<file path="src/rtl/alu_scheduler.sv">
// Two-requester ALU front end: round-robin arbitration, one-cycle ALU ops,
// an 8-cycle shift-add multiplier, and a held response slot.
module alu_scheduler (
   input  logic        clk,
   input  logic        rst,
   input  logic        req0_valid,
   output logic        req0_ready,
   input  logic [7:0]  req0_a,
   input  logic [7:0]  req0_b,
   input  logic [3:0]  req0_sel,
   input  logic        req1_valid,
   output logic        req1_ready,
   input  logic [7:0]  req1_a,
   input  logic [7:0]  req1_b,
   input  logic [3:0]  req1_sel,
   output logic        rsp_valid,
   input  logic        rsp_ready,
   output logic        rsp_id,
   output logic [15:0] rsp_data,
   output logic        rsp_err,
   output logic        busy
);

   typedef enum logic [1:0] {IDLE, EXEC, MUL, RESP} state_t;

   state_t      state_q, state_d;
   logic        ptr_q, ptr_d;
   logic        id_q, id_d;
   logic [7:0]  a_q, a_d;
   logic [7:0]  b_q, b_d;
   logic [3:0]  sel_q, sel_d;
   logic [2:0]  cnt_q, cnt_d;
   logic [15:0] acc_q, acc_d;
   logic [15:0] rsp_data_q, rsp_data_d;
   logic        rsp_err_q, rsp_err_d;
   logic        rsp_id_q, rsp_id_d;
   logic        rsp_valid_q, rsp_valid_d;
   logic        busy_q, busy_d;

   logic        grant_id;
   logic [15:0] alu_res;
   logic        alu_err;
   logic [15:0] partial;

   // The pointer only breaks ties; a lone valid requester always wins.
   assign grant_id   = (req0_valid && req1_valid) ? ptr_q : req1_valid;
   assign req0_ready = !rst && (state_q == IDLE) && req0_valid && !grant_id;
   assign req1_ready = !rst && (state_q == IDLE) && req1_valid && grant_id;

   always_comb begin
      alu_res = '0;
      alu_err = 1'b0;
      case (sel_q)
         4'b0000: alu_res = {7'b0, {1'b0, a_q} + {1'b0, b_q}};
         4'b0001: alu_res = {8'b0, a_q - b_q};
         4'b0011: begin
            if (b_q == 8'd0) begin
               alu_res = 16'h00FF;
               alu_err = 1'b1;
            end else begin
               alu_res = {8'b0, a_q / b_q};
            end
         end
         4'b0100: alu_res = {8'b0, a_q[6:0], 1'b0};
         4'b0101: alu_res = {9'b0, a_q[7:1]};
         4'b0110: alu_res = {8'b0, a_q[6:0], a_q[7]};
         4'b0111: alu_res = {8'b0, a_q[0], a_q[7:1]};
         4'b1000: alu_res = {8'b0, a_q & b_q};
         4'b1001: alu_res = {8'b0, a_q | b_q};
         4'b1010: alu_res = {8'b0, a_q ^ b_q};
         4'b1011: alu_res = {8'b0, ~(a_q | b_q)};
         4'b1100: alu_res = {8'b0, ~(a_q & b_q)};
         4'b1101: alu_res = {8'b0, ~(a_q ^ b_q)};
         4'b1110: alu_res = {15'b0, a_q > b_q};
         4'b1111: alu_res = {15'b0, a_q == b_q};
         default: alu_res = '0;
      endcase
   end

   // One multiplier bit per cycle, LSB first, weighted by the iteration count.
   assign partial = b_q[cnt_q] ? ({8'b0, a_q} << cnt_q) : 16'd0;

   always_comb begin
      state_d     = state_q;
      ptr_d       = ptr_q;
      id_d        = id_q;
      a_d         = a_q;
      b_d         = b_q;
      sel_d       = sel_q;
      cnt_d       = cnt_q;
      acc_d       = acc_q;
      rsp_data_d  = rsp_data_q;
      rsp_err_d   = rsp_err_q;
      rsp_id_d    = rsp_id_q;
      rsp_valid_d = rsp_valid_q;
      case (state_q)
         IDLE: begin
            if (req0_ready || req1_ready) begin
               id_d    = req1_ready;
               a_d     = req1_ready ? req1_a : req0_a;
               b_d     = req1_ready ? req1_b : req0_b;
               sel_d   = req1_ready ? req1_sel : req0_sel;
               ptr_d   = !req1_ready;
               cnt_d   = 3'd0;
               acc_d   = 16'd0;
               state_d = ((req1_ready ? req1_sel : req0_sel) == 4'b0010) ? MUL : EXEC;
            end
         end
         EXEC: begin
            rsp_data_d  = alu_res;
            rsp_err_d   = alu_err;
            rsp_id_d    = id_q;
            rsp_valid_d = 1'b1;
            state_d     = RESP;
         end
         MUL: begin
            acc_d = acc_q + partial;
            cnt_d = cnt_q + 3'd1;
            if (cnt_q == 3'd7) begin
               rsp_data_d  = acc_q + partial;
               rsp_err_d   = 1'b0;
               rsp_id_d    = id_q;
               rsp_valid_d = 1'b1;
               state_d     = RESP;
            end
         end
         RESP: begin
            if (rsp_ready) begin
               rsp_valid_d = 1'b0;
               state_d     = IDLE;
            end
         end
         default: state_d = IDLE;
      endcase
      busy_d = (state_d != IDLE);
   end

   always_ff @(posedge clk) begin
      if (rst) begin
         state_q     <= IDLE;
         ptr_q       <= 1'b0;
         id_q        <= 1'b0;
         a_q         <= 8'd0;
         b_q         <= 8'd0;
         sel_q       <= 4'd0;
         cnt_q       <= 3'd0;
         acc_q       <= 16'd0;
         rsp_data_q  <= 16'd0;
         rsp_err_q   <= 1'b0;
         rsp_id_q    <= 1'b0;
         rsp_valid_q <= 1'b0;
         busy_q      <= 1'b0;
      end else begin
         state_q     <= state_d;
         ptr_q       <= ptr_d;
         id_q        <= id_d;
         a_q         <= a_d;
         b_q         <= b_d;
         sel_q       <= sel_d;
         cnt_q       <= cnt_d;
         acc_q       <= acc_d;
         rsp_data_q  <= rsp_data_d;
         rsp_err_q   <= rsp_err_d;
         rsp_id_q    <= rsp_id_d;
         rsp_valid_q <= rsp_valid_d;
         busy_q      <= busy_d;
      end
   end

   assign rsp_valid = rsp_valid_q;
   assign rsp_data  = rsp_data_q;
   assign rsp_err   = rsp_err_q;
   assign rsp_id    = rsp_id_q;
   assign busy      = busy_q;

endmodule

</file>
<file path="config.mk">
export PLATFORM = ihp-sg13g2
export DESIGN_NAME = alu_scheduler
export DESIGN_NICKNAME = d
export VERILOG_FILES = /design/src/rtl/alu_scheduler.sv
export SDC_FILE = /design/constraint.sdc
export NUM_CORES = 1
export LEC_CHECK = 0
export ABC_AREA = 1
export BUFFER_PORTS_ARGS = -buffer_cell sg13g2_buf_1
export CAP_MARGIN = 15
export CORE_ASPECT_RATIO = 0.6
export CORE_MARGIN = 22
export CORE_UTILIZATION = 40
export DETAILED_ROUTE_END_ITERATION = 8
export GPL_TIMING_DRIVEN = 0
export HOLD_SLACK_MARGIN = 0.03
export PLACE_DENSITY = 0.68
export SLEW_MARGIN = 20
export SYNTH_ARGS = -nofsm -noshare
export SYNTH_HDL_FRONTEND = slang
export SYNTH_SLANG_ARGS = --single-unit
</file>
<file path="constraint.sdc">
create_clock -name clk -period 5.5 [get_ports clk]
set_input_delay 1.1 -clock clk [delete_from_list [all_inputs] [get_ports clk]]
set_output_delay 1.1 -clock clk [all_outputs]
set_load 0.005 [all_outputs]
</file>
==> results of run 1 <==
==> tightest hold or removal path: stages (launching register included) <==
cell and delay [ns]:
sg13g2_dfrbpq_1 0.17, sg13g2_inv_1 0.03, sg13g2_a21oi_1 0.05
==> power by group through the flow <==
| stage | combinational [µW] | sequential [µW] | clock (µW) |
|---|---|---|---|
| finish | 1500 | 704 | 610 |
| global route | 1660 | 708 | 640 |
| CTS | 1360 | 704 | 622 |
| detailed placement | 1350 | 709 | 0 |
| global placement | 1300 | 708 | 0 |
| floorplan | 1060 | 706 | 0 |
==> cell families (layout without fill, tap and decap cells) <==
kind of cell | count (synthesis) | count (layout) | share of synthesized area
simple gates | 467 | 467 | 0.354
buf+inv | 149 | 301 | 0.0920
xor+xnor | 30 | 30 | 0.0403
compound gates | 257 | 257 | 0.228
other cells | 1 | 63 | 0.000671
flops | 63 | 63 | 0.285
==> per-layer routing <==
layer	part of all wire	vias to the layer above	track usage
Metal5	0.020	-	0.00370
Metal4	0.030	34	0.000919
Metal3	0.56	185	0.188
Metal2	0.39	3022	0.170
Metal1	-	3598	-
==> how the worst min path moves through the flow <==
stage,from,end,slack [ns],cells after the start
floorplan,rsp_id,rsp_id,0.27,2
global placement,rsp_id,rsp_id,0.28,2
detailed placement,rsp_id,rsp_id,0.29,2
CTS,rsp_id,rsp_id,0.29,2
global route,rsp_id,rsp_id,0.31,2
finish,rsp_id,rsp_id,0.29,2
==> metrics by stage <==
| stage | setup TNS (ns) | power, µW | setup slack [ns] | hold slack (ns) |
|---|---|---|---|---|
| 2_1_floorplan | 0 | 1770 | 1.15 | 0.273 |
| 3_3_place_gp | 0 | 2010 | 0.403 | 0.280 |
| 3_5_place_dp | -0.0957 | 2060 | -0.0957 | 0.286 |
| 4_1_cts | 0 | 2690 | 0.0346 | 0.294 |
| 5_1_grt | -0.0191 | 3000 | -0.0191 | 0.312 |
| 6_report | 0 | 2810 | 0.380 | 0.288 |
==> synthesized netlist by cell type (all sizes together) <==
cell    count  area share
a22oi      15       0.015
inv       100       0.052
nor2      111       0.075
and2        5      0.0042
tiehi       1     0.00067
or2         4      0.0034
dfrbpq     63        0.29
and3        2      0.0023
a21o        5      0.0059
nor2b      30       0.026
nor3       15       0.013
nor4        4      0.0040
xnor2      24       0.032
a21oi     123        0.11
o21ai     104       0.087
a221oi     10       0.013
buf        49       0.040
nand2     207        0.15
nand2b     27       0.023
nand4       6      0.0060
nand3b      4      0.0047
xor2        6      0.0081
nand3      52       0.044
==> registers in the layout (all words and copies together) (netlist names) <==
| register | flops |
|---|---|
| sel_q | 4 |
| rsp_err | 1 |
| rsp_data | 16 |
| rsp_id | 1 |
| b_q | 8 |
| ptr_q | 1 |
| cnt_q | 3 |
| state_q | 2 |
| a_q | 8 |
| acc_q | 16 |
| id_q | 1 |
| rsp_valid | 1 |
| busy | 1 |
==> placed cells by master, fill, tap and decap left out, types with 6 or more instances in the layout <==
cell type	netlist	routed
sg13g2_nand4_1	6	6
sg13g2_buf_16	0	16
sg13g2_nand2b_1	27	27
sg13g2_xnor2_1	24	24
sg13g2_dfrbpq_1	63	63
sg13g2_nor2b_1	28	28
sg13g2_buf_1	38	164
sg13g2_nand3_1	52	52
sg13g2_o21ai_1	104	104
sg13g2_nor3_1	14	14
sg13g2_a22oi_1	15	15
sg13g2_inv_1	96	97
sg13g2_xor2_1	6	6
sg13g2_nand2_2	30	31
sg13g2_nand2_1	177	176
sg13g2_a21oi_2	6	7
sg13g2_tiehi	1	63
sg13g2_a221oi_1	10	10
sg13g2_nor2_1	110	108
sg13g2_buf_2	5	10
sg13g2_a21oi_1	117	116
sg13g2_buf_8	3	6
==> what timing repair did <==
item | 4_1_cts | 5_1_grt
setup buffers | 2 | 25
resized for setup | 1 | 16
pin swaps | 2 | 18
setup endpoints to repair | 1 | 1
hold buffers | 0 | 0
==> area by class of cell <==
| type | count | area share |
|---|---|---|
| Multi-Input combinational cell | 754 | 0.516 |
| Sequential cell | 63 | 0.236 |
| Timing Repair Buffer | 134 | 0.0782 |
| Clock buffer | 17 | 0.0574 |
| Inverter | 100 | 0.0431 |
| Tie cell | 63 | 0.0350 |
| Buffer | 49 | 0.0333 |
| Clock inverter | 1 | 0.000417 |
==> metrics, run 1 <==
status=finished, violations left; violated checks=fanout limit; highest-delay cell along the critical path=sg13g2_xnor2_1; CP delay by family, top=simple AND/OR/NAND/NOR gates; number of nets with antenna violations after detailed routing=0; clock buffers created by TritonCTS=17; portion of total power attributed to sequential cells=0.251; worst vdd ir=17300 µV; switching part of the total=0.389; sum of routed wire segments on Metal2=11.9 mm; number of DRC markers in iteration 0=330; layout filler cell count=1699; type of destination of the critical path=register; r2r startpoint=b_q[4]; Clock Latency Late Sink=0.30 ns; Yosys cell types=33; Tightest Pin Transition=0.532 ns; Metal3 Wirelength=16.8 mm; antenna diode count=0; num rows=33; post-placement cell count=1136; clock edge transition at the registers on the reported setup and hold paths=0.03 ns; pin count of the biggest net entering global routing=17; internal power of the cells=1720 µW; netlist area before placement=0.0108 mm²; average cell area after synthesis=11.2 µm²; share of layout cells above drive strength 1=0.0711; Setup crit start kind=register; number of cells produced by synthesis=967; Critical Path End=rsp_data[0]; amount of wire on Metal4 after detailed routing=914 µm; leakage power of the design=0.880 µW; clock tree from TritonCTS=done; critical path arrival=5.30 ns; Die ar.=0.0439 mm²; FF/Latch Area=0.00309 mm²; Tap Cells=0; final design utilization=0.493; core region area=0.0265 mm²; Detail Placement HPWL=24.9 mm; global-route wire length before repair=45.5 mm; Slowest Stage Delay on Critical Path=0.18 ns; number of buffers on the longest clock path=2; starting density of the core=0.409; count of cell instances traversed by the critical path=59; number of global-route vias before repair=6933; Multi-input gate area=0.00674 mm²; I/O pin total=67; CP bufs+invs=9; Finish-stage setup viols=0; net count reported at finish=1227; total gr overflow=0; Slew Limit Headroom=0.788; Logic pwr share=0.532; HP Class=reg2reg; CTS sink cnt=63; Final Hold Vio Count=0; post-layout instance area=0.0131 mm²; maximum operating frequency=195 MHz; total of flip-flops plus latches after synthesis=63; Top cell by count, worst path=sg13g2_nand2_2; detail-routed via count per cell=5.79; number of design rule violations left after detail routing=0; Crit Path Max Fanout=8; area added between synthesis and finish=20.8%; via count of the routed design=6839; fraction of power consumed by the clock network=0.217; Final min period=5.12 ns; pins over their fanout limit=1; buffer type at the clock tree root=sg13g2_buf_8; die span in y=171 µm; Max H-tree Level=4; post-place instance area=0.0120 mm²; Routed wire per std cell=25.6 µm; PwrDens=215 mW/mm²; GRT Resource Usage Total=0.0917; final setup skew=0.00794 ns; Buffers on Ports=65; Final Wtd Congestion=0.558; floorplan die width=256 µm; reg2reg end=rsp_data[0]; cell count of the worst reg-to-reg path=59; required time of the worst setup path=5.68 ns; crit path kind=reg2reg; launch point of the worst path=b_q[4]; share of the clock period used by the worst path=0.931; warnings from Yosys=1; final max-slew violation count=0; non-filler instance count after layout=1181; net switching component of the power=1090 µW; max-capacitance violation count=0; proportion of synthesized chip area in sequential cells=0.285; register-to-register setup slack=0.38 ns; Detailed Routing Iterations Pass 1=5; antenna violations before repair=0; sum of routed wire length over all layers=30.2 mm
(Power assumes the default switching activity.)
==> run 2: changes to the inputs <==
==> constraint.sdc (replaced) <==
create_clock -name clk -period 4.9 [get_ports clk]
set_input_delay 0.98 -clock clk [delete_from_list [all_inputs] [get_ports clk]]
set_output_delay 0.98 -clock clk [all_outputs]
set_load 0.005 [all_outputs]
==> run 2 against run 1 <==
The flow finishes with violations (fanout limit, setup timing); first-iteration DRC count down 9.1%; power increased by 23%; clock skew rose by 0.00094 ns; register-to-register slack got worse by 0.46 ns; global-route usage rose by 0.20 points; die area stayed put; combinational power increased by 31%; clock power grew 12%; core utilization increased by 2.1 points; critical endpoint unchanged.
==> metrics, run 2 (synthesis results as in run 1) <==
r2r startpoint=b_q[6]; total gr overflow=0; Clock Latency Late Sink=0.30 ns; global-route wire length before repair=46.6 mm; CTS sink cnt=63; Critical Path End=rsp_data[0]; number of global-route vias before repair=7105; final design utilization=0.514; highest-delay cell along the critical path=sg13g2_dfrbpq_2; max-capacitance violation count=0; final setup skew=0.00888 ns; share of layout cells above drive strength 1=0.0734; Crit Path Max Fanout=8; launch point of the worst path=b_q[6]; most frequent standard cell in the layout excluding fill and tap cells=sg13g2_buf_1; worst hold margin=0.288 ns; leakage power of the design=0.854 µW; overall power consumption=3450 µW; Tightest Pin Transition=0.530 ns; Setup crit start kind=register; Finish-stage setup viols=1; number of design rule violations left after detail routing=0; Final Hold Vio Count=0; Slew Limit Headroom=0.789; worst setup slack after layout=-0.0787 ns; Buffers on Ports=65; Die ar.=0.0439 mm²; Detail Placement HPWL=24.9 mm; reg2reg end=rsp_data[0]; pins over their fanout limit=1; clock edge transition at the registers on the reported setup and hold paths=0.03 ns; post-layout instance area=0.0136 mm²; die span in y=171 µm; final max-slew violation count=0; violated checks=fanout limit, setup timing; crit path kind=reg2reg; antenna diode count=0; antenna violations before repair=0; number of buffers on the longest clock path=2; area added between synthesis and finish=25.8%; RSZ-0062 raised after global routing=true; Top cell by count, worst path=sg13g2_nand2_2; buffer type at the clock tree root=sg13g2_buf_8; Tap Cells=0; layout filler cell count=1667; net count reported at finish=1285; detail-routed via count per cell=5.65; register-to-register setup slack=-0.08 ns; HP Class=reg2reg; GRT Resource Usage Total=0.0937; maximum operating frequency=201 MHz; Routed wire per std cell=24.9 µm; clock buffers created by TritonCTS=17; PwrDens=254 mW/mm²; most frequent cells in the layout=222 x sg13g2_buf_1, 174 x sg13g2_nand2_1, 115 x sg13g2_a21oi_1; number of nets with antenna violations after detailed routing=0; status=finished, violations left; critical path arrival=5.15 ns; Final Wtd Congestion=0.558; clock tree from TritonCTS=done; required time of the worst setup path=5.08 ns; post-place instance area=0.0120 mm²; type of destination of the critical path=register; via count of the routed design=7003; number of hold-repair buffers added at the cts stage=0; I/O pin total=67; starting density of the core=0.409; Final min period=4.98 ns; num rows=33; floorplan die width=256 µm; core region area=0.0265 mm²; share of the clock period used by the worst path=1.02; number of DRC markers in iteration 0=300; Max H-tree Level=4; sum of routed wire length over all layers=30.8 mm; Slowest Stage Delay on Critical Path=0.20 ns; pin count of the biggest net entering global routing=17; worst vdd ir=23500 µV; cell count of the worst reg-to-reg path=56; Detailed Routing Iterations Pass 1=5
[run 2: changes by cell type in the layout (fill, tap and decap cells not counted)]
cell             change
sg13g2_inv_8         +1
sg13g2_a21oi_2       +1
sg13g2_nand2_1       -2
sg13g2_nand2_2       +2
sg13g2_buf_1        +58
sg13g2_a21oi_1       -1
sg13g2_buf_4         -3
sg13g2_inv_2         -1
sg13g2_nor2_2        +2
sg13g2_buf_16        +3
sg13g2_dfrbpq_1      -2
sg13g2_nor2_1        -2
sg13g2_dfrbpq_2      +2
[run 2: area by class of cell]
cell class | count | area (µm²) | share of cell area
clock inverters | 1 | 5.44 | 0.000400
repair buffers | 193 | 1540 | 0.113
flip-flops and latches | 63 | 3090 | 0.227
plain buffers | 48 | 430 | 0.0316
inverters | 100 | 573 | 0.0421
multi-input cells | 754 | 6760 | 0.497
tie cells | 63 | 457 | 0.0336
clock buffers | 17 | 749 | 0.0551
[run 2: worst max-delay path, delay by kind of cell (launching register included)]
kind / cells / cell delay [ns]
buffers and inverters: 10 / 0.76
and+or+nand+nor: 36 / 2.51
DFF: 1 / 0.20
AOI/OAI and AO/OA: 7 / 0.92
xor gates and xnor gates: 3 / 0.49
[run 2: worst min path at each step]
| stage | depth (start not counted) | startpoint | slack, ns | endpoint |
|---|---|---|---|---|
| after floorplan | 2 | rsp_id | 0.27 | rsp_id |
| after detailed placement | 2 | rsp_id | 0.29 | rsp_id |
| after CTS | 2 | rsp_id | 0.29 | rsp_id |
| after global placement | 2 | rsp_id | 0.28 | rsp_id |
| after global routing | 2 | rsp_id | 0.31 | rsp_id |
| final | 2 | rsp_id | 0.29 | rsp_id |
[run 2: power breakdown]
| group | switching (µW) | internal, µW | total (µW) |
|---|---|---|---|
| clock | 197 | 488 | 686 |
| sequential | 19.0 | 773 | 792 |
| combinational | 1100 | 870 | 1970 |
| total | 1320 | 2130 | 3450 |
[run 2: repair_timing]
item,CTS,global route
endpoints found under the setup margin,2,2
setup buffers,56,34
resized for setup,16,20
pin swaps,15,25
[run 2: routing by layer]
metal   routed length [µm]  vias up  track usage  share of wire
Metal5                 517        -      0.00338          0.017
Metal4                 988       35     0.000919          0.032
Metal3               16900      187        0.189           0.55
Metal2               12400     3070        0.178           0.40
Metal1                   -     3711            -              -
[run 2: stage by stage]
stage	setup WS [ns]	setup TNS, ns	cells
floorplan	0.550	0	1029
global placement	-0.197	-0.197	1094
detailed placement	-0.696	-0.703	1136
CTS	0.00116	0	1209
global route	-0.472	-0.472	1239
finish	-0.0787	-0.0787	1239
==> run 3: changes to the inputs <==
==> constraint.sdc (replaced) <==
create_clock -name clk -period 4.8 [get_ports clk]
set_input_delay 0.96 -clock clk [delete_from_list [all_inputs] [get_ports clk]]
set_output_delay 0.96 -clock clk [all_outputs]
set_load 0.005 [all_outputs]
==> run 3 against run 2 <==
The run still ends with fanout limit, setup timing unresolved; count of clock-buffer cells in the layout unchanged; maximum frequency up 2.0%; clock skew about the same; clock power up 2%; first-iteration DRC count up 10%; sequential cell count unchanged; via count up 0.36%; power up 7.6%; combinational power up 12%; global-route usage up 0.12 points; non-clock buffer count up 6; highest routed layer unchanged.
==> metrics, run 3 (synthesis results as in run 1) <==
floorplan die width=256 µm; CTS sink cnt=63; Metal3 Wirelength=16.9 mm; sum of routed wire length over all layers=31.1 mm; total gr overflow=0; final max-slew violation count=0; Slowest Stage Delay on Critical Path=0.21 ns; Die ar.=0.0439 mm²; number of global-route vias before repair=7218; Tap Cells=0; Final Hold Vio Count=0; most frequent standard cell in the layout excluding fill and tap cells=sg13g2_buf_1; number of DRC markers in iteration 0=331; Clock Latency Late Sink=0.30 ns; max-capacitance violation count=0; maximum operating frequency=205 MHz; number of nets with antenna violations after detailed routing=0; post-layout instance area=0.0136 mm²; worst vdd ir=17700 µV; clock edge transition at the registers on the reported setup and hold paths=0.03 ns; pin count of the biggest net entering global routing=17; antenna violations before repair=0; Detail Placement HPWL=24.9 mm; status=finished, violations left; register-to-register setup slack=-0.08 ns; Buffers on Ports=65; Max H-tree Level=4; number of design rule violations left after detail routing=0; type of destination of the critical path=register; starting density of the core=0.409; global-route wire length before repair=47.2 mm; GRT Resource Usage Total=0.0949; Setup crit start kind=register; violated checks=fanout limit, setup timing; number of buffers on the longest clock path=2; Final Wtd Congestion=0.558; post-place instance area=0.0120 mm²; required time of the worst setup path=4.97 ns; Top cell by count, worst path=sg13g2_nand2_2; clock buffers created by TritonCTS=17; cell count of the worst hold path=2; Final min period=4.88 ns; I/O pin total=67; Tightest Pin Transition=0.540 ns; die span in y=171 µm; highest-delay cell along the critical path=sg13g2_dfrbpq_2; amount of wire on Metal4 after detailed routing=991 µm; leakage power of the design=0.850 µW; sum of routed wire segments on Metal2=12.6 mm; layout filler cell count=1676; crit path kind=reg2reg; r2r startpoint=b_q[6]; reg2reg end=rsp_data[0]; via count of the routed design=7028; Min-Delay Endpoint=rsp_id; final design utilization=0.515; buffer type at the clock tree root=sg13g2_buf_8; clock tree from TritonCTS=done; antenna diode count=0; number of hold-repair buffers added at the cts stage=0; share of layout cells above drive strength 1=0.0747; HP Class=reg2reg; core region area=0.0265 mm²; share of the clock period used by the worst path=1.02; Routed wire per std cell=24.9 µm; Finish-stage setup viols=1; pins over their fanout limit=1; PwrDens=273 mW/mm²; most frequent cells in the layout=228 x sg13g2_buf_1, 173 x sg13g2_nand2_1, 115 x sg13g2_a21oi_1; final setup skew=0.00850 ns; net count reported at finish=1291; Detailed Routing Iterations Pass 1=5; num rows=33; detail-routed via count per cell=5.64; critical path arrival=5.06 ns; worst setup slack after layout=-0.0814 ns; Slew Limit Headroom=0.785; Crit Path Max Fanout=7; area added between synthesis and finish=26.1%; cell count of the worst reg-to-reg path=57; RSZ-0062 raised after global routing=true; startpoint of the worst hold path=rsp_id
## run 3: layout make-up
cell class / count / area (µm²) / area share
sequential: 63 / 3090 / 0.227
inverter: 100 / 573 / 0.0421
clock buffer: 17 / 749 / 0.0550
clock inverter: 1 / 5.44 / 0.000399
multi-input combinational: 754 / 6770 / 0.497
timing repair buffer: 201 / 1610 / 0.118
buffer: 46 / 374 / 0.0274
tie: 63 / 457 / 0.0335
## run 3: worst max path at each step
| stage | from | end | cells past startpoint |
|---|---|---|---|
| 3_3_place_gp | b_q[4] | rsp_data[0] | 56 |
| 3_5_place_dp | b_q[4] | rsp_data[0] | 58 |
| 4_1_cts | b_q[4] | rsp_data[0] | 57 |
| 2_1_floorplan | b_q[6] | rsp_data[0] | 57 |
| 5_1_grt | b_q[6] | rsp_data[0] | 57 |
| 6_report | b_q[6] | rsp_data[0] | 57 |
## run 3: stage by stage
stage                     setup TNS, ns  hold slack, ns  total power (µW)  setup WS [ns]  std cells
final                           -0.0814           0.288              3710        -0.0814       1245
after global routing             -0.557           0.312              3980         -0.539       1245
after CTS                             0           0.294              3460         0.0168       1233
after detailed placement         -0.903           0.286              2360         -0.796       1136
after global placement           -0.297           0.280              2300         -0.297       1094
after floorplan                       0           0.273              2030          0.450       1029
## run 3: metal layers
metal | GRT usage | vias to the layer above | part of all wire
Metal1 | - | 3729 | -
Metal2 | 0.183 | 3089 | 0.41
Metal3 | 0.190 | 183 | 0.54
Metal4 | 0.000919 | 27 | 0.032
Metal5 | 0.00338 | - | 0.017
## run 3: report_power, final
part	switching [µW]	internal [µW]
logic	1190	1010
registers	19.7	789
clock network	201	498
total	1410	2300
## run 3: worst max-delay path, delay by kind of cell (launching register included)
kind,cells,cell delay (ns)
AND/OR/NAND/NOR,38,2.78
AO/OA/AOI/OAI,9,0.94
buffers and inverters,9,0.74
flip-flops,1,0.21
XOR/XNOR,1,0.12
## run 3: timing repair
action / in CTS / in global routing
pin swaps: 19 / 28
endpoints found under the setup margin: 2 / 1
hold endpoints to repair: 0 / 0
setup buffers: 80 / 23
gates resized for setup: 24 / 14
